$ cat src/rtl/watch_pkg.sv
// Shared constants, key map and field-step helper for the watch core.
`timescale 1ns/1ps
package watch_pkg;

    localparam int unsigned SEC_MAX  = 59;
    localparam int unsigned MIN_MAX  = 59;
    localparam int unsigned HOUR_MAX = 23;
    localparam int unsigned HOUR_12  = 12;
    localparam int unsigned BCD_W    = 4;

    localparam int unsigned K_HOUR_UP = 0;
    localparam int unsigned K_HOUR_DN = 1;
    localparam int unsigned K_MIN_UP  = 2;
    localparam int unsigned K_MIN_DN  = 3;
    localparam int unsigned K_SEC_UP  = 4;
    localparam int unsigned K_SEC_DN  = 5;
    localparam int unsigned K_MODE    = 6;
    localparam int unsigned K_AL_SEL  = 7;

    // One adjust step with wrap in both directions; up+dn together cancel.
    function automatic logic [5:0] step_field(input logic [5:0] val, input logic [5:0] max,
                                              input logic up, input logic dn);
        logic [5:0] res;
        res = val;
        if (up && !dn) begin
            res = (val == max) ? 6'd0 : val + 6'd1;
        end else if (dn && !up) begin
            res = (val == 6'd0) ? max : val - 6'd1;
        end
        return res;
    endfunction

endpackage

$ cat src/rtl/watch_bcd_split.sv
// Splits a 0..99 binary value into tens and ones BCD digits.
`timescale 1ns/1ps
module watch_bcd_split
    import watch_pkg::*;
(
    input  logic [6:0]       bin,
    output logic [BCD_W-1:0] tens,
    output logic [BCD_W-1:0] ones
);

    assign tens = BCD_W'(bin / 7'd10);
    assign ones = BCD_W'(bin % 7'd10);

endmodule

$ cat src/rtl/watch_core_p.sv
// Digital watch: tick divider, HH:MM:SS time with key adjust, alarm, 12/24 h display.
`timescale 1ns/1ps
module watch_core_p
    import watch_pkg::*;
#(
    parameter int unsigned TICK_DIV    = 100000,
    parameter bit          H24_DEFAULT = 1'b1,
    parameter int unsigned ALARM_LEN   = 60
) (
    input  logic       CLK,
    input  logic       RESETN,
    input  logic [7:0] KEY,
    input  logic       ALARM_EN,
    output logic [3:0] H10,
    output logic [3:0] H1,
    output logic [3:0] M10,
    output logic [3:0] M1,
    output logic [3:0] S10,
    output logic [3:0] S1,
    output logic       PM,
    output logic       ALARM,
    output logic       SEC_TICK
);

    localparam int unsigned DIV_W = (TICK_DIV > 1) ? $clog2(TICK_DIV) : 1;

    logic [DIV_W-1:0] div_q;
    logic [4:0]       hour_q, hour_d, al_hour_q, al_hour_d;
    logic [5:0]       min_q, min_d, sec_q, sec_d, al_min_q, al_min_d;
    logic             h24_q, key6_q;
    logic             alarm_q, alarm_d;
    logic [7:0]       alarm_cnt_q, alarm_cnt_d;

    logic             sec_c, min_c, time_adj, normal_adv, match;
    logic [4:0]       adv_hour;
    logic [5:0]       adv_min, adv_sec;

    logic [4:0]       disp_hour, show_hour;
    logic [5:0]       show_min, show_sec;
    logic             pm;

    assign SEC_TICK = RESETN && (div_q == DIV_W'(TICK_DIV - 1));

    always_comb begin
        sec_c    = (sec_q == 6'(SEC_MAX));
        min_c    = sec_c && (min_q == 6'(MIN_MAX));
        adv_sec  = sec_c ? 6'd0 : sec_q + 6'd1;
        adv_min  = sec_c ? ((min_q == 6'(MIN_MAX)) ? 6'd0 : min_q + 6'd1) : min_q;
        adv_hour = min_c ? ((hour_q == 5'(HOUR_MAX)) ? 5'd0 : hour_q + 5'd1) : hour_q;

        // In alarm-edit the keys steer the alarm registers and time runs freely.
        time_adj   = !KEY[K_AL_SEL] && (|KEY[5:0]);
        normal_adv = SEC_TICK && !time_adj;

        hour_d    = hour_q;
        min_d     = min_q;
        sec_d     = sec_q;
        al_hour_d = al_hour_q;
        al_min_d  = al_min_q;

        if (normal_adv) begin
            hour_d = adv_hour;
            min_d  = adv_min;
            sec_d  = adv_sec;
        end else if (SEC_TICK) begin
            hour_d = 5'(step_field({1'b0, hour_q}, 6'(HOUR_MAX),
                                   KEY[K_HOUR_UP], KEY[K_HOUR_DN]));
            min_d  = step_field(min_q, 6'(MIN_MAX), KEY[K_MIN_UP], KEY[K_MIN_DN]);
            sec_d  = step_field(sec_q, 6'(SEC_MAX), KEY[K_SEC_UP], KEY[K_SEC_DN]);
        end

        if (SEC_TICK && KEY[K_AL_SEL]) begin
            al_hour_d = 5'(step_field({1'b0, al_hour_q}, 6'(HOUR_MAX),
                                      KEY[K_HOUR_UP], KEY[K_HOUR_DN]));
            al_min_d  = step_field(al_min_q, 6'(MIN_MAX), KEY[K_MIN_UP], KEY[K_MIN_DN]);
        end

        match = ALARM_EN && normal_adv && (adv_hour == al_hour_q) && (adv_min == al_min_q) &&
                (adv_sec == 6'd0);

        alarm_d     = alarm_q;
        alarm_cnt_d = alarm_cnt_q;
        if (!ALARM_EN) begin
            alarm_d     = 1'b0;
            alarm_cnt_d = 8'd0;
        end else if (match) begin
            alarm_d     = 1'b1;
            alarm_cnt_d = 8'd0;
        end else if (alarm_q && SEC_TICK) begin
            if (alarm_cnt_q == 8'(ALARM_LEN - 1)) begin
                alarm_d     = 1'b0;
                alarm_cnt_d = 8'd0;
            end else begin
                alarm_cnt_d = alarm_cnt_q + 8'd1;
            end
        end
    end

    always_ff @(posedge CLK) begin
        if (!RESETN) begin
            div_q       <= '0;
            hour_q      <= '0;
            min_q       <= '0;
            sec_q       <= '0;
            al_hour_q   <= '0;
            al_min_q    <= '0;
            h24_q       <= H24_DEFAULT;
            key6_q      <= 1'b0;
            alarm_q     <= 1'b0;
            alarm_cnt_q <= '0;
        end else begin
            div_q       <= SEC_TICK ? '0 : div_q + 1'b1;
            hour_q      <= hour_d;
            min_q       <= min_d;
            sec_q       <= sec_d;
            al_hour_q   <= al_hour_d;
            al_min_q    <= al_min_d;
            key6_q      <= KEY[K_MODE];
            if (KEY[K_MODE] && !key6_q) begin
                h24_q <= ~h24_q;
            end
            alarm_q     <= alarm_d;
            alarm_cnt_q <= alarm_cnt_d;
        end
    end

    always_comb begin
        disp_hour = KEY[K_AL_SEL] ? al_hour_q : hour_q;
        show_min  = KEY[K_AL_SEL] ? al_min_q : min_q;
        show_sec  = KEY[K_AL_SEL] ? 6'd0 : sec_q;
        show_hour = disp_hour;
        pm        = 1'b0;
        if (!h24_q) begin
            pm = (disp_hour >= 5'(HOUR_12));
            if (disp_hour == 5'd0) begin
                show_hour = 5'(HOUR_12);
            end else if (disp_hour > 5'(HOUR_12)) begin
                show_hour = disp_hour - 5'(HOUR_12);
            end
        end
    end

    assign PM    = pm;
    assign ALARM = alarm_q;

    watch_bcd_split u_bcd_hour (
        .bin  ({2'b00, show_hour}),
        .tens (H10),
        .ones (H1)
    );

    watch_bcd_split u_bcd_min (
        .bin  ({1'b0, show_min}),
        .tens (M10),
        .ones (M1)
    );

    watch_bcd_split u_bcd_sec (
        .bin  ({1'b0, show_sec}),
        .tens (S10),
        .ones (S1)
    );

endmodule

$ cat config.mk
export PLATFORM = asap7
export DESIGN_NAME = watch_core_p
export DESIGN_NICKNAME = d
export VERILOG_FILES = /design/src/rtl/watch_pkg.sv /design/src/rtl/watch_bcd_split.sv /design/src/rtl/watch_core_p.sv
export SDC_FILE = /design/constraint.sdc
export NUM_CORES = 1
export LEC_CHECK = 0
export BUFFER_PORTS_ARGS = -buffer_cell BUFx2_ASAP7_75t_R
export CORE_MARGIN = 2
export CORE_UTILIZATION = 62
export CORNER = BC
export CTS_CLUSTER_SIZE = 16
export DETAILED_ROUTE_END_ITERATION = 10
export PLACE_DENSITY = 0.79
export SLEW_MARGIN = 10
export SYNTH_ARGS = -nofsm -noshare
export SYNTH_HDL_FRONTEND = slang
export SYNTH_SLANG_ARGS = --single-unit
$ cat constraint.sdc
# times in ps, capacitances in fF
create_clock -name CLK -period 325 [get_ports CLK]
set_input_delay 32.5 -clock CLK [delete_from_list [all_inputs] [get_ports CLK]]
set_output_delay 32.5 -clock CLK [all_outputs]
set_load 2 [all_outputs]
$ cat asap7_excerpts/config.mk
# Excerpt of asap7/config.mk
# The design's config.mk overrides what is set with ?=.
export DONT_USE_CELLS          = *x1p*_ASAP7* *xp*_ASAP7*
export DONT_USE_CELLS          += SDF* ICG*
export IO_PLACER_H             ?= M4
export IO_PLACER_V             ?= M5
export PLACE_DENSITY ?= 0.60
export MIN_ROUTING_LAYER       ?= M2
export MIN_CLK_ROUTING_LAYER   ?= M4
export MAX_ROUTING_LAYER       ?= M7
$ cat asap7_excerpts/tech.lef
# Excerpt of asap7/lef/asap7_tech_1x_201209.lef
LAYER M2
  TYPE ROUTING ;
  DIRECTION HORIZONTAL ;
  WIDTH 0.018 ;
  PITCH 0.045 0.036 ;
END M2
LAYER M3
  TYPE ROUTING ;
  DIRECTION VERTICAL ;
  PITCH 0.036 ;
  WIDTH 0.018 ;
END M3
LAYER M4
  TYPE ROUTING ;
  DIRECTION HORIZONTAL ;
  PITCH 0.048 ;
  WIDTH 0.024 ;
END M4
LAYER M5
  TYPE ROUTING ;
  DIRECTION VERTICAL ;
  PITCH 0.048 ;
  WIDTH 0.024 ;
END M5
LAYER M6
  TYPE ROUTING ;
  DIRECTION HORIZONTAL ;
  PITCH 0.064 ;
  WIDTH 0.032 ;
END M6
LAYER M7
  TYPE ROUTING ;
  DIRECTION VERTICAL ;
  PITCH 0.064 ;
  WIDTH 0.032 ;
  TYPE ROUTING ;
  DIRECTION VERTICAL ;
END M7
# Excerpt of asap7/lef/asap7sc7p5t_28_R_1x_220121a.lef
SITE asap7sc7p5t
  CLASS CORE ;
  SIZE 0.054 BY 0.270 ;
END asap7sc7p5t
$ cat asap7_excerpts/setRC.tcl
# Excerpt of asap7/setRC.tcl
# Resistance in kohm and capacitance in fF, per um of wire. Final timing uses extracted values instead.
set_layer_rc -layer M2 -resistance 4.62311E-02 -capacitance 1.84542E-01
set_layer_rc -layer M3 -resistance 3.63251E-02 -capacitance 1.53955E-01
set_layer_rc -layer M4 -resistance 2.03083E-02 -capacitance 1.89434E-01
set_layer_rc -layer M5 -resistance 1.93005E-02 -capacitance 1.71593E-01
set_layer_rc -layer M6 -resistance 1.18619E-02 -capacitance 1.76146E-01
set_layer_rc -layer M7 -resistance 1.25311E-02 -capacitance 1.47030E-01
set_wire_rc -signal -resistance 3.23151E-02 -capacitance 1.73323E-01
set_wire_rc -clock -resistance 5.13971E-02 -capacitance 1.44549E-01
$ cat asap7_excerpts/cells.lib
/* Parts of the Liberty data used for synthesis and timing (excerpt, values as in the source).
   Cells: for some kinds of gate, the type with the most total area after synthesis of run 1. Some
   cells of the worst setup path after synthesis of run 1 are included. Delay tables are given for
   some arcs of that path, cut to the rows and columns near its slews and loads. All files have the
   units and conditions of the first. Everything else is left out. */
/* asap7/lib/NLDM/asap7sc7p5t_AO_RVT_FF_nldm_211120.lib.gz */
library (asap7sc7p5t_AO_RVT_FF_nldm_211120) {
  delay_model : table_lookup;
  capacitive_load_unit (1,ff);
  leakage_power_unit : "1pW";
  time_unit : "1ps";
  voltage_unit : "1V";
  nom_temperature : 0;
  nom_voltage : 0.77;
  operating_conditions (PVT_0P77V_0C) {
    process : 1;
    temperature : 0;
    voltage : 0.77;
  }
  cell (AO21x1_ASAP7_75t_R) {
    area : 0.08748;
    leakage_power () {
      value : 82.0151;
    }
    pin (Y) {
      direction : output;
      function : "(A1 * A2) + (B)";
    }
    pin (A1) {
      direction : input;
      capacitance : 0.620008;
      rise_capacitance : 0.620008;
      fall_capacitance : 0.611597;
    }
    pin (A2) {
      direction : input;
      capacitance : 0.634173;
      rise_capacitance : 0.634173;
      fall_capacitance : 0.634001;
    }
    pin (B) {
      direction : input;
      capacitance : 0.634463;
      rise_capacitance : 0.626818;
      fall_capacitance : 0.634463;
    }
  }
}
/* asap7/lib/NLDM/asap7sc7p5t_OA_RVT_FF_nldm_211120.lib.gz */
library (asap7sc7p5t_OA_RVT_FF_nldm_211120) {
  lu_table_template (delay_template_7x7_x1) {
    variable_1 : input_net_transition;
    variable_2 : total_output_net_capacitance;
  }
  cell (OAI21x1_ASAP7_75t_R) {
    area : 0.11664;
    pin (Y) {
      direction : output;
      function : "(!A1 * !A2) + (!B)";
      timing () {
        related_pin : "A2";
        timing_sense : negative_unate;
        timing_type : combinational;
        cell_rise (delay_template_7x7_x1) {
          index_1 ("5, 10, 20");
          index_2 ("0.72, 1.44, 2.88");
          values ( \
            "7.62249, 9.5004, 13.1941", \
            "8.79694, 10.7015, 14.4116", \
            "10.6223, 12.7978, 16.8088" \
          );
        }
      }
    }
    pin (A1) {
      direction : input;
      capacitance : 1.23921;
      rise_capacitance : 1.23921;
      fall_capacitance : 1.22492;
    }
    pin (A2) {
      direction : input;
      capacitance : 1.07892;
      rise_capacitance : 1.07761;
      fall_capacitance : 1.07892;
    }
    pin (B) {
      direction : input;
      capacitance : 1.37889;
      rise_capacitance : 1.37827;
      fall_capacitance : 1.37889;
    }
  }
}
/* asap7/lib/NLDM/asap7sc7p5t_SIMPLE_RVT_FF_nldm_211120.lib.gz */
library (asap7sc7p5t_SIMPLE_RVT_FF_nldm_250407) {
  lu_table_template (delay_template_7x7) {
    variable_1 : input_net_transition;
    variable_2 : total_output_net_capacitance;
  }
  cell (AND3x1_ASAP7_75t_R) {
    area : 0.08748;
    cell_leakage_power : 64.4823;
    leakage_power () {
      value : 64.4823;
    }
    pin (Y) {
      direction : output;
      function : "(A * B * C)";
    }
    pin (A) {
      direction : input;
      capacitance : 0.653322;
      rise_capacitance : 0.652422;
      fall_capacitance : 0.653322;
    }
    pin (B) {
      direction : input;
      capacitance : 0.612447;
      rise_capacitance : 0.612447;
      fall_capacitance : 0.601276;
    }
    pin (C) {
      direction : input;
      capacitance : 0.645417;
      rise_capacitance : 0.645417;
      fall_capacitance : 0.633478;
    }
  }
  cell (AND3x2_ASAP7_75t_R) {
    area : 0.10206;
    pin (Y) {
      direction : output;
      function : "(A * B * C)";
      timing () {
        related_pin : "C";
        timing_sense : positive_unate;
        timing_type : combinational;
        cell_rise (delay_template_7x7) {
          index_1 ("10, 20");
          index_2 ("1.44, 2.88");
          values ( \
            "21.5565, 24.4839", \
            "22.8341, 25.763" \
          );
        }
      }
    }
    pin (A) {
      direction : input;
      capacitance : 0.654126;
      rise_capacitance : 0.653265;
      fall_capacitance : 0.654126;
    }
    pin (B) {
      direction : input;
      capacitance : 0.612335;
      rise_capacitance : 0.612335;
      fall_capacitance : 0.60135;
    }
    pin (C) {
      direction : input;
      capacitance : 0.645518;
      rise_capacitance : 0.645518;
      fall_capacitance : 0.633676;
    }
  }
  cell (OR2x2_ASAP7_75t_R) {
    area : 0.08748;
    pin (Y) {
      direction : output;
      function : "(A) + (B)";
      timing () {
        related_pin : "B";
        timing_sense : positive_unate;
        timing_type : combinational;
        cell_fall (delay_template_7x7) {
          index_1 ("10, 20, 40");
          index_2 ("1.44, 2.88, 5.76");
          values ( \
            "17.7157, 20.1673, 24.2669", \
            "20.7449, 23.1828, 27.2918", \
            "25.3558, 27.8826, 32.067" \
          );
        }
      }
    }
    pin (A) {
      direction : input;
      capacitance : 0.574119;
      rise_capacitance : 0.561511;
      fall_capacitance : 0.574119;
    }
    pin (B) {
      direction : input;
      capacitance : 0.572042;
      rise_capacitance : 0.572042;
      fall_capacitance : 0.571471;
    }
  }
  cell (OR3x1_ASAP7_75t_R) {
    area : 0.08748;
    pin (Y) {
      direction : output;
      function : "(A) + (B) + (C)";
      timing () {
        related_pin : "C";
        timing_sense : positive_unate;
        timing_type : combinational;
        cell_fall (delay_template_7x7) {
          index_1 ("10, 20, 40");
          index_2 ("1.44, 2.88, 5.76");
          values ( \
            "23.1986, 27.4568, 34.8433", \
            "24.8895, 29.1497, 36.5426", \
            "27.5249, 31.9081, 39.4055" \
          );
        }
      }
    }
    pin (A) {
      direction : input;
      capacitance : 0.653695;
      rise_capacitance : 0.653695;
      fall_capacitance : 0.652467;
    }
    pin (B) {
      direction : input;
      capacitance : 0.613187;
      rise_capacitance : 0.60146;
      fall_capacitance : 0.613187;
    }
    pin (C) {
      direction : input;
      capacitance : 0.646268;
      rise_capacitance : 0.633163;
      fall_capacitance : 0.646268;
    }
  }
  cell (OR5x1_ASAP7_75t_R) {
    area : 0.11664;
    pin (Y) {
      direction : output;
      function : "(A) + (B) + (C) + (D) + (E)";
      timing () {
        related_pin : "E";
        timing_sense : positive_unate;
        timing_type : combinational;
        cell_fall (delay_template_7x7) {
          index_1 ("20, 40");
          index_2 ("2.88, 5.76, 11.52");
          values ( \
            "42.1233, 50.6051, 65.3382", \
            "44.5211, 53.0345, 67.7755" \
          );
        }
      }
    }
    pin (A) {
      direction : input;
      capacitance : 0.56734;
      rise_capacitance : 0.56734;
      fall_capacitance : 0.565436;
    }
    pin (B) {
      direction : input;
      capacitance : 0.522478;
      rise_capacitance : 0.511084;
      fall_capacitance : 0.522478;
    }
    pin (C) {
      direction : input;
      capacitance : 0.520474;
      rise_capacitance : 0.508527;
      fall_capacitance : 0.520474;
    }
    pin (D) {
      direction : input;
      capacitance : 0.52088;
      rise_capacitance : 0.508005;
      fall_capacitance : 0.52088;
    }
    pin (E) {
      direction : input;
      capacitance : 0.561649;
      rise_capacitance : 0.547954;
      fall_capacitance : 0.561649;
    }
  }
}
/* asap7/lib/NLDM/asap7sc7p5t_SEQ_RVT_FF_nldm_220123.lib */
library (asap7sc7p5t_SEQ_RVT_FF_nldm_220123) {
  lu_table_template (delay_template_7x7) {
    variable_1 : input_net_transition;
    variable_2 : total_output_net_capacitance;
  }
  cell (DFFHQNx1_ASAP7_75t_R) {
    area : 0.2916;
    leakage_power () {
      value : 150.698;
    }
    pin (QN) {
      direction : output;
      function : "IQN";
      timing () {
        related_pin : "CLK";
        timing_sense : non_unate;
        timing_type : rising_edge;
        cell_fall (delay_template_7x7) {
          index_1 ("5, 10, 20");
          index_2 ("1.44, 2.88, 5.76, 11.52");
          values ( \
            "35.789, 41.5655, 50.4255, 65.2031", \
            "37.3171, 43.095, 51.954, 66.7169", \
            "40.0331, 45.8049, 54.6668, 69.46" \
          );
        }
      }
    }
    pin (CLK) {
      direction : input;
      capacitance : 0.52201;
      rise_capacitance : 0.517449;
      fall_capacitance : 0.52201;
    }
    pin (D) {
      direction : input;
      capacitance : 0.62135;
      rise_capacitance : 0.62135;
      fall_capacitance : 0.619256;
    }
    ff (IQN,IQNN) {
      clocked_on : "CLK";
      next_state : "!D";
    }
  }
}
After elaboration in Yosys (flattened, before gate mapping)
Cells that the tools add are included.
{"block": "op_classes", "addsub": 14, "div": 6, "magnitude_cmp": 2, "eq_ne": 9, "mux": 40, "bitwise": 3, "n_reduce_logical": 51}
{"operator": "2-to-1 mux 6 bit", "n": 19}
{"operator": "2-to-1 mux 5 bit", "n": 16}
{"operator": "zero test 6 bit", "n": 4}
{"operator": "adder 6 x 1 -> 6 bit (second input constant)", "n": 3}
{"operator": "equality test 6 bit (second input constant)", "n": 3}
{"operator": "subtractor 6 x 1 -> 6 bit (second input constant)", "n": 3}
{"operator": "adder 17 x 1 -> 17 bit (second input constant)", "n": 1}
{"operator": "equality test 17 bit (second input constant)", "n": 1}
{"operator": "logical AND 1 bit", "n": 17}
{"operator": "adder 5 x 1 -> 5 bit (second input constant)", "n": 3}
{"operator": "zero test 5 bit", "n": 3}
{"operator": "divider 6 x 4 -> 7 bit (second input constant)", "n": 2}
{"operator": "modulo 6 x 4 -> 7 bit (second input constant)", "n": 2}
{"operator": "AND reduction 2 bit", "n": 7}
{"operator": "equality test 5 bit (second input constant)", "n": 2}
{"operator": "nonzero test 2 bit", "n": 5}
{"operator": "subtractor 5 x 1 -> 5 bit (second input constant)", "n": 2}
{"operator": "zero test 1 bit", "n": 9}
{"operator": "nonzero test 3 bit", "n": 3}
{"operator": "adder 8 x 1 -> 8 bit (second input constant)", "n": 1}
{"operator": "equality test 8 x 6 -> 1 bit (second input constant)", "n": 1}
{"operator": "2-to-1 mux 8 bit", "n": 1}
{"operator": "divider 5 x 4 -> 7 bit (second input constant)", "n": 1}
{"operator": "modulo 5 x 4 -> 7 bit (second input constant)", "n": 1}
{"operator": "10 further kinds", "n": 15}
{"block": "word_totals", "reg_bits": 56, "inputBits": 11, "out_inout_bits": 27, "elab_cells": 135}

Depth between registers and ports, before layout
Gate-level depths: netlist of run 1.
{"block": "logic_depth", "word_depth": 10, "ltp_mapped": 10, "depth_no_buf": 8}

Hierarchy
Synthesis of run 1 repeated with hierarchy kept, for this count alone.
{"block": "unflattened", "hier_cells": 825, "hier_area_um2": 93.895}
{"module": "watch_core_p", "instances": 1, "cells_each": 597, "area_per_inst_um2": 69.313, "seq_area_each_um2": 16.330}
{"module": "watch_bcd_split", "instances": 3, "cells_each": 76, "area_per_inst_um2": 8.194, "seq_area_each_um2": 0.000}

Worst setup path after synthesis of run 1
No wires, ideal clock.
{"block": "synth_timing", "path_kind": "register to register", "start": "register div_q[0]", "end": "register div_q[16]", "setup_ps": 15.2, "arrival_time_ps": 264.5, "t_required_ps": 309.8, "slack_ps": 45.3, "stages_incl_launch_ff": 9, "n_path_buf": 0, "synth_period_minus_slack_ps": 279.7, "path_cell_list": "DFFHQNx1 -> OR5x1 -> OR5x1 -> OR3x1 -> OR2x2 -> OR3x1 -> OR2x2 -> OAI21x1 -> AND3x2"}
{"block": "synth_between", "elab_chain_cells": 3, "elab_cells_between_ends": 4, "cone_classes": "1 x add/sub; 1 x eq/ne; 2 x reduce/logical"}
{"element": "start: declaration", "line": "watch_core_p.sv:27", "text": "logic [DIV_W-1:0] div_q;"}
{"element": "start signal: assignment", "line": "watch_core_p.sv:112", "text": "div_q <= SEC_TICK ? '0 : div_q + 1'b1;"}
{"element": "parallel branches: the longest is 3 deep, another holds adder 17 x 1 -> 17 bit"}
Parallel ways; which one is timed is not known.
A chain may end at the register's enable or synchronous reset.

Final worst setup path of run 1
{"block": "layout_timing", "start": "register al_hour_q[3]", "end": "output port H1[1]"}
{"block": "layout_between", "elab_chain_cells": 6, "elab_cells_between_ends": 8, "cone_classes": "1 x add/sub; 1 x div; 1 x order compare; 4 x mux; 1 x reduce/logical"}
{"element": "start: declaration", "line": "watch_core_p.sv:28", "text": "logic [4:0] hour_q, hour_d, al_hour_q, al_hour_d;"}
{"element": "start signal: assignment", "line": "watch_core_p.sv:116", "text": "al_hour_q <= al_hour_d;"}
{"element": "2-to-1 mux 5 bit (*)", "line": "watch_core_p.sv:128", "text": "disp_hour = KEY[K_AL_SEL] ? al_hour_q : hour_q;"}
{"element": "subtractor 5 x 4 -> 5 bit or > comparator 5 x 4 -> 1 bit (tied branches)", "line": "watch_core_p.sv:138, watch_core_p.sv:137"}
{"element": "2-to-1 mux 5 bit", "line": "watch_core_p.sv:137", "text": "end else if (disp_hour > 5'(HOUR_12)) begin"}
{"element": "2-to-1 mux 5 bit", "line": "watch_core_p.sv:135", "text": "if (disp_hour == 5'd0) begin"}
{"element": "2-to-1 mux 5 bit (*)", "line": "watch_core_p.sv:133", "text": "if (!h24_q) begin"}
{"element": "modulo 5 x 4 -> 7 bit (*)", "line": "watch_bcd_split.sv:12", "text": "assign ones = BCD_W'(bin % 7'd10);"}
{"element": "end: declaration", "line": "watch_core_p.sv:15", "text": "output logic [3:0] H1,"}
Mark *: on every way between the ends. The rest lies on a longest branch, timed or not.

The excerpt's cells in the synthesized netlist of run 1
{"cell_type": "DFFHQNx1", "n": 56, "area_um2": 16.330}
{"cell_type": "AO21x1", "n": 65, "area_um2": 5.686}
{"cell_type": "AND3x1", "n": 61, "area_um2": 5.336}
{"cell_type": "OR3x1", "n": 44, "area_um2": 3.849}
{"cell_type": "OAI21x1", "n": 23, "area_um2": 2.683}
{"cell_type": "OR2x2", "n": 13, "area_um2": 1.137}
{"cell_type": "OR5x1", "n": 6, "area_um2": 0.700}
{"cell_type": "AND3x2", "n": 2, "area_um2": 0.204}
{"cell_type": "types not in the excerpt (30)", "n": 408, "area_um2": 39.701}
{"cell_type": "all cells", "n": 678, "area_um2": 75.626}

Slew, load and delay along the worst setup path after synthesis of run 1
No wires, ideal clock.
{"block": "synth_path_start", "path_kind": "register to register", "launch_clk_at_ps": 0.0}
{"cell_type": "DFFHQNx1", "arc": "CLK -> QN", "edge_in_out": "rise -> fall", "in_slew_ps": 0.0, "load_cap_fF": 4.65, "arc_delay_ps": 45.5, "out_arrival_ps": 45.5}
{"cell_type": "OR5x1", "arc": "E -> Y", "edge_in_out": "fall -> fall", "in_slew_ps": 33.0, "load_cap_fF": 3.46, "arc_delay_ps": 45.4, "out_arrival_ps": 90.9}
{"cell_type": "OR5x1", "arc": "E -> Y", "edge_in_out": "fall -> fall", "in_slew_ps": 25.5, "load_cap_fF": 2.90, "arc_delay_ps": 42.8, "out_arrival_ps": 133.7}
{"cell_type": "OR3x1", "arc": "C -> Y", "edge_in_out": "fall -> fall", "in_slew_ps": 22.9, "load_cap_fF": 2.90, "arc_delay_ps": 29.6, "out_arrival_ps": 163.3}
{"cell_type": "OR2x2", "arc": "B -> Y", "edge_in_out": "fall -> fall", "in_slew_ps": 19.3, "load_cap_fF": 2.33, "arc_delay_ps": 22.0, "out_arrival_ps": 185.3}
{"cell_type": "OR3x1", "arc": "C -> Y", "edge_in_out": "fall -> fall", "in_slew_ps": 10.6, "load_cap_fF": 2.25, "arc_delay_ps": 25.7, "out_arrival_ps": 211.0}
{"cell_type": "OR2x2", "arc": "B -> Y", "edge_in_out": "fall -> fall", "in_slew_ps": 16.3, "load_cap_fF": 4.03, "arc_delay_ps": 23.7, "out_arrival_ps": 234.7}
{"cell_type": "OAI21x1", "arc": "A2 -> Y", "edge_in_out": "fall -> rise", "in_slew_ps": 14.6, "load_cap_fF": 0.65, "arc_delay_ps": 9.4, "out_arrival_ps": 244.2}
{"cell_type": "AND3x2", "arc": "C -> Y", "edge_in_out": "rise -> rise", "in_slew_ps": 13.9, "load_cap_fF": 0.62, "arc_delay_ps": 20.4, "out_arrival_ps": 264.5}
{"block": "synth_capture", "arrival_time_ps": 264.5, "t_required_ps": 309.8, "slack_ps": 45.3}

==> results of run 1 <==
-- routing by layer --
| metal | track usage | routed length [um] | vias to the layer above |
|---|---|---|---|
| M5 | 0.01851 | 28 | 2 |
| M2 | 0.1787 | 553 | 3202 |
| M6 | 0 | 1 | 0 |
| M3 | 0.1713 | 784 | 361 |
| M7 | 0 | 0 | - |
| M1 | - | - | 2409 |
| M4 | 0.01482 | 145 | 27 |
-- per-stage QoR --
step                        util  hold slack [ps]  setup WS (ps)  cells
after CTS                 0.6740            8.805          10.65    776
after global routing      0.6741            8.208          1.831    776
final                     0.6741            9.481          11.43    776
after detailed placement  0.6639            44.25          35.94    766
after global placement    0.6639            42.27          39.43    766
after floorplan                -            33.22          45.26    681
-- registers in the layout (all words and copies together), names as in the netlist --
name / flops
ALARM: 1
al_hour_q: 5
al_min_q: 6
alarm_cnt_q: 8
div_q: 17
h24_q: 1
hour_q: 5
key6_q: 1
min_q: 6
sec_q: 6
-- critical path, delay by kind of cell (launching register included) --
kind | cells | cell delay (ps)
compound gates | 5 | 89
simple gates | 2 | 50
buf+inv | 1 | 15
flops | 1 | 57
xor+xnor | 1 | 20
-- layout by cell type (no fill, tap or decap), drive strengths merged --
cell     instances
NAND2           41
NOR2            32
TIELO            4
DFFHQN          56
NOR3             2
AND3            63
OA21            39
AOI21           17
AND5             6
OR3             44
AO22             2
OAI21           23
BUF             60
OA211           13
AND2            44
INV             61
CKINVDC          1
XNOR2           30
AOI22            2
XOR2             8
OA31             1
AOI211           6
OA22             1
OR4             15
AO221            7
AND4            21
MAJ              5
OR2             13
AO32             6
NAND3            2
AO21            65
OR5              6
-- cells by family (layout without fill, tap and decap cells) --
| group | Yosys count | after routing | share of synthesized area |
|---|---|---|---|
| other cells | 1 | 4 | 0.0005784 |
| fa+ha+maj | 5 | 5 | 0.008676 |
| flops | 56 | 56 | 0.2159 |
| xor+xnor | 38 | 38 | 0.08097 |
| compound gates | 182 | 182 | 0.2583 |
| buf+inv | 107 | 122 | 0.08232 |
| simple gates | 289 | 289 | 0.3532 |
-- timing repair --
item,CTS,global route
hold buffers,2,0
endpoints found under the setup margin,0,1
endpoints found under the hold margin,2,0
resized for setup,0,1
-- power groups by stage --
| stage | logic, mW | registers, mW | clock network (mW) |
|---|---|---|---|
| after CTS | 0.0875 | 0.263 | 0.152 |
| after detailed placement | 0.0869 | 0.273 | 0 |
| after global placement | 0.0857 | 0.273 | 0 |
| final | 0.0872 | 0.263 | 0.150 |
| after global routing | 0.0917 | 0.263 | 0.160 |
| after floorplan | 0.0729 | 0.273 | 0 |
-- cell type report --
class	count	share of cell area
multi-input combinational	514	0.6644
sequential	56	0.2048
timing repair buffer	55	0.05389
inverter	59	0.03233
tap	80	0.02923
clock inverter	3	0.006759
clock buffer	5	0.006394
tie	4	0.002192
-- final timing paths --
kind	to	slack [ps]
min reg2reg	h24_q	45
max	H1[1]	11
max reg2reg	div_q[16]	36
min	key6_q	9
==> metrics, run 1 <==
ANT nets after route=0; final WL=1.514 mm; Pwr Density=6259 nW/um^2; Placer Congestion=~0.60; Slowest-stage cell, CP=DFFHQNx1; diodes inserted=0; DRC=0; I/O Buffers=33; Slew HR=0.7593; Critical Path Fanout Max=6; CTS root buffer=BUFx4; sw frac=0.3006; cell-by-cell trace of the critical path=AND2x2 -> AO21x1 -> AND2x2 -> AO21x1 -> AO21x1 -> AO221x1 -> OA21x2 -> XNOR2x2 -> BUFx2; Startpoint Class=register; Hold Crit Depth=3; RSZ-0062 raised after global routing=no; area post-placement=78.60 um^2; Worst Max-Slew Pin Slew=77.03 ps; Horiz. Die Dim=15.04 um; Reg-to-Reg Start=div_q[0]; post-synth top area cell=DFFHQNx1; Row Count=40; number of setup violations in the final report=0; die height=15.04 um; worst hold path type=input pin to register; run status=finished, final reports clean; largest net degree at the start of global routing=37; Max clock buf depth=2; asr flop ratio synth=0; crit path DAT=281 ps; final period utilization=0.9648; share of cells above drive strength 1=0.3161; setup bufs post-CTS=0; Tot GR Track Use=0.07980; post-synthesis sequential area ratio=0.2159; DR pass1 iterations=4; Finished Cell Area=79.81 um^2; most common cell in the netlist=AO21x1; Syn Area/Cell=0.1115 um^2; Ports=38; die area=226.3 um^2; largest cells by area after synthesis=DFFHQNx1 (22%), AO21x1 (7.5%), AND3x1 (7.1%); starting density of the core=0.6388; #FFs+latches synth=56; area occupied by multi-input gates=about 53 um^2; Comb pwr share=0.175; Mapped Area=75.63 um^2; Critical Path RT=just under 300 ps; H-tree level count=2; Max-cap violations=0; nets=706; worst skew pair latency=between 40 and 50 ps; GRT overflow=0; Reg2Reg Depth=8; most frequent cells after synthesis=AO21x1 (65), AND3x1 (61), INVx1 (59); Hold Vio Cnt, Final=0; Max IR drop VDD=0.003282 V; Sink Count=56; max frequency=3189 MHz; worst hold start=KEY[6]; Detailed Route Iter0 Violations=183; fin crit period=313.6 ps; share of power burned in the clock network=0.300; global-route wire length before repair=2.510 mm; total CTS buffers=5; area growth from synthesis to layout=5.534%; clock skew=4.626 ps; wire length per cell=1.951 um; DR vias=around 6000; CORE AREA=118.4 um^2; Worst-path clk slew=between 20 and 30 ps; Tot Pwr=0.4996 mW; Crit Path Class=register to output port; Pint=0.3493 mW; max incr delay on CP=57 ps; number of global-route vias before repair=5426; CP startpoint=al_hour_q[3]; CTS tree=built; hpwl dp=1.174 mm; LEAKAGE=between 50 and 60 nW; sequential share of power=0.526; NetSw=between 0.15 and 0.2 mW; Final Max Tran Viols=0; synth warn=1; Distinct cells, synth=38; drt via density=around 7.7; synthesized instance count=678; # fillers=675; Fin Setup TNS=0 ps; Reg area=16.34 um^2; most frequent CP cell=AO21x1; Post-synth top flop=DFFHQNx1; Worst Setup End Kind=output port; Yosys top cell area share=0.2159
Note: power is estimated with default switching activity, not from simulation.
==> inputs of run 2 (changes only) <==
CORE_UTILIZATION = 65   (was 62)
PLACE_DENSITY = 0.83   (was 0.79)
clock period = 379 ps   (was 325 ps; I/O delays follow)
==> run 2 against run 1 <==
Compared with the run above:
- sequential cell count unchanged
- global-route usage grew 0.25 points
- clock power rose by 5%
- combinational power fell by 15%
==> metrics, run 2 (synthesis gave the netlist of run 1 again) <==
run status=finished, final reports clean; Max clock buf depth=2; Placer Congestion=0.6161; cell family with most CP delay=flip-flops; die height=roughly 15 um; Max IR drop VDD=0.003069 V; Final Max Tran Viols=0; DR WL M4=approximately 140 um; max frequency=3051 MHz; max FFs per register=17; Row Count=39; die area=around 220 um^2; placed cells=754; CP bufs+invs=1; most frequent CP cell=AND2x2; max incr delay on CP=slightly above 70 ps; Sink Count=56; final non-filler cell total=around 760; CTS root buffer=BUFx4; Fin Setup TNS=0 ps; drt via density=7.823; RSZ-0062 raised after global routing=no; Ports=38; Tot GR Track Use=0.08226; wire length per cell=slightly below 2 um; Top reg by flops=div_q; most common cell after layout, fill and taps aside=AO21x1; DR pass1 iterations=4; Crit Path Class=register to output port; fin crit period=327.7 ps; post-CTS sizing=0; nets=between 600 and 700; clock skew=roughly 3.9 ps; Slowest-stage cell, CP=DFFHQNx1; number of setup violations in the final report=0; Worst-path clk slew=26 ps; Pwr Density=5781 nW/um^2; Worst Max-Slew Pin Slew=94.42 ps; M2 WL=562 um; DRC=0; Slew HR=0.7049; most frequent cells in the layout=AO21x1 (65), AND3x1 (61), INVx1 (59), DFFHQNx1 (56); I/O Buffers=33; crit path DAT=between 200 and 300 ps; cell-by-cell trace of the critical path=AND2x2 -> AO21x1 -> AND2x2 -> AND3x1 -> AOI211x1 -> XNOR2x2 -> BUFx2; Horiz. Die Dim=14.79 um; Detailed Route Iter0 Violations=131; Top Registers=div_q (17), alarm_cnt_q (8); Startpoint Class=register; GRT overflow=0; LEAKAGE=53.93 nW; Critical Path RT=around 340 ps; area growth from synthesis to layout=4.550%; global-route wire length before repair=2.444 mm; number of global-route vias before repair=between 5000 and 6000; hold_buf cts=0; Reg-to-Reg Start=sec_q[5]; diodes inserted=0; total CTS buffers=5; CTS tree=built; Worst Setup End Kind=output port; worst skew pair latency=48 ps; share of cells above drive strength 1=0.3026; Max-cap violations=0; final WL=roughly 1.5 mm; worst hold start=KEY[6]; worst hold path type=input pin to register; largest net degree at the start of global routing=37; H-tree level count=2; DR vias=5961; CORE AREA=112.6 um^2; Critical Path Fanout Max=13; setup bufs post-CTS=0; hpwl dp=1.143 mm; final period utilization=0.8647; starting density of the core=0.6717; ANT nets after route=0; DR WL M3=783 um; # fillers=634; CP startpoint=al_min_q[1]; Hold Vio Cnt, Final=0
-- run 2: cell types whose count changed in the layout (fill, tap and decap cells not counted) --
| cell | delta |
|---|---|
| BUFx2 | -2 |
| BUFx24 | +1 |
| BUFx3 | -10 |
| CKINVDCx6p67 | +1 |
| CKINVDCx8 | -1 |
| DFFHQNx1 | +1 |
| DFFHQNx2 | -1 |
| INVx6 | -1 |
-- run 2: report_power, final --
part           internal, mW  total, mW  switching [mW]
clock                0.0729      0.157          0.0845
sequential            0.223      0.225         0.00240
combinational        0.0355     0.0745          0.0389
total                 0.331      0.457           0.126
-- run 2: layer usage --
metal	up-vias	track usage	part of all wire
M1	2385	-	-
M2	3171	0.1849	0.37
M3	376	0.1796	0.52
M4	29	0.01425	0.092
M5	0	0.01534	0.020
M6	0	0	0
M7	-	0	0
-- run 2: final timing paths --
kind                  to  slack (ps)  cells after the start
setup / recovery   M1[1]          51                      7
hold / removal    key6_q           4                      2
setup reg to reg   ALARM          71                      8
hold reg to reg    h24_q          44                      2
-- run 2: through the flow --
| stage | setup slack, ps | instance area (um^2) | power [mW] | hold WS (ps) | util |
|---|---|---|---|---|---|
| after global placement | 81.75 | 77.67 | 0.3080 | 42.48 | 0.6898 |
| after CTS | 53.27 | 79.07 | 0.4582 | 3.418 | 0.7023 |
| final | 51.28 | 79.07 | 0.4571 | 3.638 | 0.7023 |
| after floorplan | 99.26 | 75.76 | 0.2965 | 38.62 | - |
| after detailed placement | 77.02 | 77.67 | 0.3091 | 43.42 | 0.6898 |
| after global routing | 43.84 | 79.07 | 0.4697 | 1.971 | 0.7023 |
-- run 2: area by class of cell --
| class | instances | area, um^2 | area share |
|---|---|---|---|
| repair buffers | 43 | 3.281 | 0.04149 |
| multi-input cells | 514 | 53.03 | 0.6707 |
| clock buffers | 6 | 0.9477 | 0.01199 |
| flip-flops and latches | 56 | 16.33 | 0.2065 |
| well taps | 78 | 2.274 | 0.02877 |
| clock inverters | 2 | 0.4520 | 0.005716 |
| inverters | 59 | 2.581 | 0.03264 |
| tie cells | 4 | 0.1750 | 0.002213 |
==> inputs of run 3 (changes only) <==
CORE_UTILIZATION = 56   (was 65)
PLACE_DENSITY = 0.75   (was 0.83)
clock period = 300 ps   (was 379 ps; I/O delays follow)
==> run 3 against run 2 <==
Compared with the run above:
- sequential power grew 26%
- wire length rose by 2.2%
- clock-buffer cell count shrank 1
- total power is 16% higher
- utilization is 8.6 points lower
- via count up 1.4%
- die area increased by 12%
- clock skew rose by 0.21 ps
- critical path depth up 2
- critical path type unchanged
- largest cell class unchanged
==> metrics, run 3 (synthesis gave the netlist of run 1 again) <==
max FFs per register=17; DR pass1 iterations=4; cell-by-cell trace of the critical path=BUFx4f -> INVx1 -> AND2x2 -> OR3x1 -> OA211x2 -> NOR2x1 -> AND2x2 -> XNOR2x2 -> BUFx2; total CTS buffers=5; Placer Congestion=0.5953; Pwr Density=between 6000 and 7000 nW/um^2; ANT nets after route=0; largest net degree at the start of global routing=36; Row Count=42; Final Max Tran Viols=0; max incr delay on CP=48 ps; Hold Vio Cnt, Final=0; area growth from synthesis to layout=6.710%; M2 WL=roughly 580 um; Critical Path Fanout Max=15; Max clock buf depth=2; Placement Setup Slack=~18 ps; Slowest-stage cell, CP=DFFHQNx1; RSZ-0062 raised after global routing=yes; CORE AREA=131.0 um^2; most frequent cells in the layout=AO21x1 (64), AND3x1 (61), INVx1 (59), DFFHQNx1 (54); Detailed Route Iter0 Violations=175; Finished Cell Area=80.70 um^2; worst skew pair latency=48 ps; final period utilization=0.9865; DR vias=6046; Startpoint Class=register; Critical Path RT=270 ps; DR WL M4=134 um; Max IR drop VDD=0.002698 V; crit path DAT=266 ps; worst hold path type=input pin to register; Max-cap violations=0; Reg2Reg Depth=8; wire length per cell=1.962 um; CP startpoint=sec_q[3]; Crit Path Class=register to output port; die area=244.0 um^2; clock skew=slightly above 4 ps; DR WL M3=812 um; RR Endpoint=ALARM; global-route wire length before repair=2.562 mm; final WL=1.548 mm; # fillers=701; GRT overflow=0; run status=finished, final reports clean; most common cell after layout, fill and taps aside=AO21x1; CTS root buffer=BUFx4; Slew HR=0.7600; Worst R2R Setup Slack=18 ps; Ports=38; Worst Setup End Kind=output port; die height=roughly 16 um; Top reg by flops=div_q; fin crit period=296.0 ps; Top Registers=div_q (17), alarm_cnt_q (8); LEAKAGE=56.41 nW; worst hold start=KEY[6]; area post-placement=between 70 and 80 um^2; Final Hold Slack=7.007 ps; worst setup path endpoint=S1[2]; Worst-path clk slew=25 ps; Tot GR Track Use=0.07688; max frequency=3379 MHz; nets=715; Sink Count=between 50 and 60; most frequent CP cell=AND2x2; I/O Buffers=33; diodes inserted=0; Reg-to-Reg Start=sec_q[3]; number of global-route vias before repair=5508; hpwl dp=1.191 mm; CTS tree=built; H-tree level count=2; Worst Max-Slew Pin Slew=76.81 ps; drt via density=7.663; starting density of the core=0.5771; final worst slack=4.049 ps; number of setup violations in the final report=0; DRC=0; share of cells above drive strength 1=0.3277; Horiz. Die Dim=approximately 16 um
run 3: changes by cell type in the layout (fill, tap and decap cells not counted), sizes merged:
cell and change:
BUF +20, INV +1
run 3: per-stage QoR:
| stage | cells | setup TNS, ps | utilization | total power [mW] |
|---|---|---|---|---|
| 2_1_floorplan | 681 | 0 | - | 0.3746 |
| 3_3_place_gp | 778 | 0 | 0.6060 | 0.3895 |
| 3_5_place_dp | 778 | 0 | 0.6060 | 0.3909 |
| 4_1_cts | 789 | 0 | 0.6154 | 0.5323 |
| 5_1_grt | 789 | -5.222 | 0.6158 | 0.5445 |
| 6_report | 789 | 0 | 0.6158 | 0.5288 |
run 3: layout make-up:
type / count / area (um^2) / area share
Clock inverter: 3 / 0.4666 / 0.005781
Tie cell: 4 / 0.1750 / 0.002168
Sequential cell: 56 / 16.36 / 0.2027
Inverter: 59 / 2.581 / 0.03198
Timing Repair Buffer: 64 / 5.118 / 0.06341
Tap cell: 84 / 2.449 / 0.03035
Multi-Input combinational cell: 514 / 53.04 / 0.6573
Clock buffer: 5 / 0.5103 / 0.006323
run 3: worst min path at each step:
stage	endpoint	slack [ps]	cells after the start
2_1_floorplan	ALARM	31	1
3_3_place_gp	h24_q	43	2
3_5_place_dp	h24_q	43	2
4_1_cts	key6_q	7	3
5_1_grt	key6_q	7	3
6_report	key6_q	7	3
run 3: critical path, delay by kind of cell, from the launching register on:
kind	cells	cell delay, ps
AND/OR/NAND/NOR	4	67
buffers and inverters	3	51
flip-flops	1	48
AO/OA/AOI/OAI	1	26
XOR/XNOR	1	24
run 3: where the power goes:
| part | internal [mW] | total (mW) | switching, mW |
|---|---|---|---|
| Combinational | 0.0456 | 0.0950 | 0.0493 |
| Clock | 0.0477 | 0.149 | 0.102 |
| Sequential | 0.281 | 0.284 | 0.00304 |
run 3: per-layer routing:
metal / part of all wire / track usage / vias to the layer above
M1: - / - / 2427
M2: 0.37 / 0.1728 / 3245
M3: 0.52 / 0.1668 / 344
M4: 0.087 / 0.01654 / 30
M5: 0.014 / 0.01244 / 0
M6: 0 / 0 / 0
M7: 0 / 0 / -
run 3: what timing repair did:
item,in CTS,in global routing
endpoints found under the setup margin,1,3
hold endpoints to repair,3,0
gates resized for setup,1,3
hold buffers,2,0
setup buffers,1,0
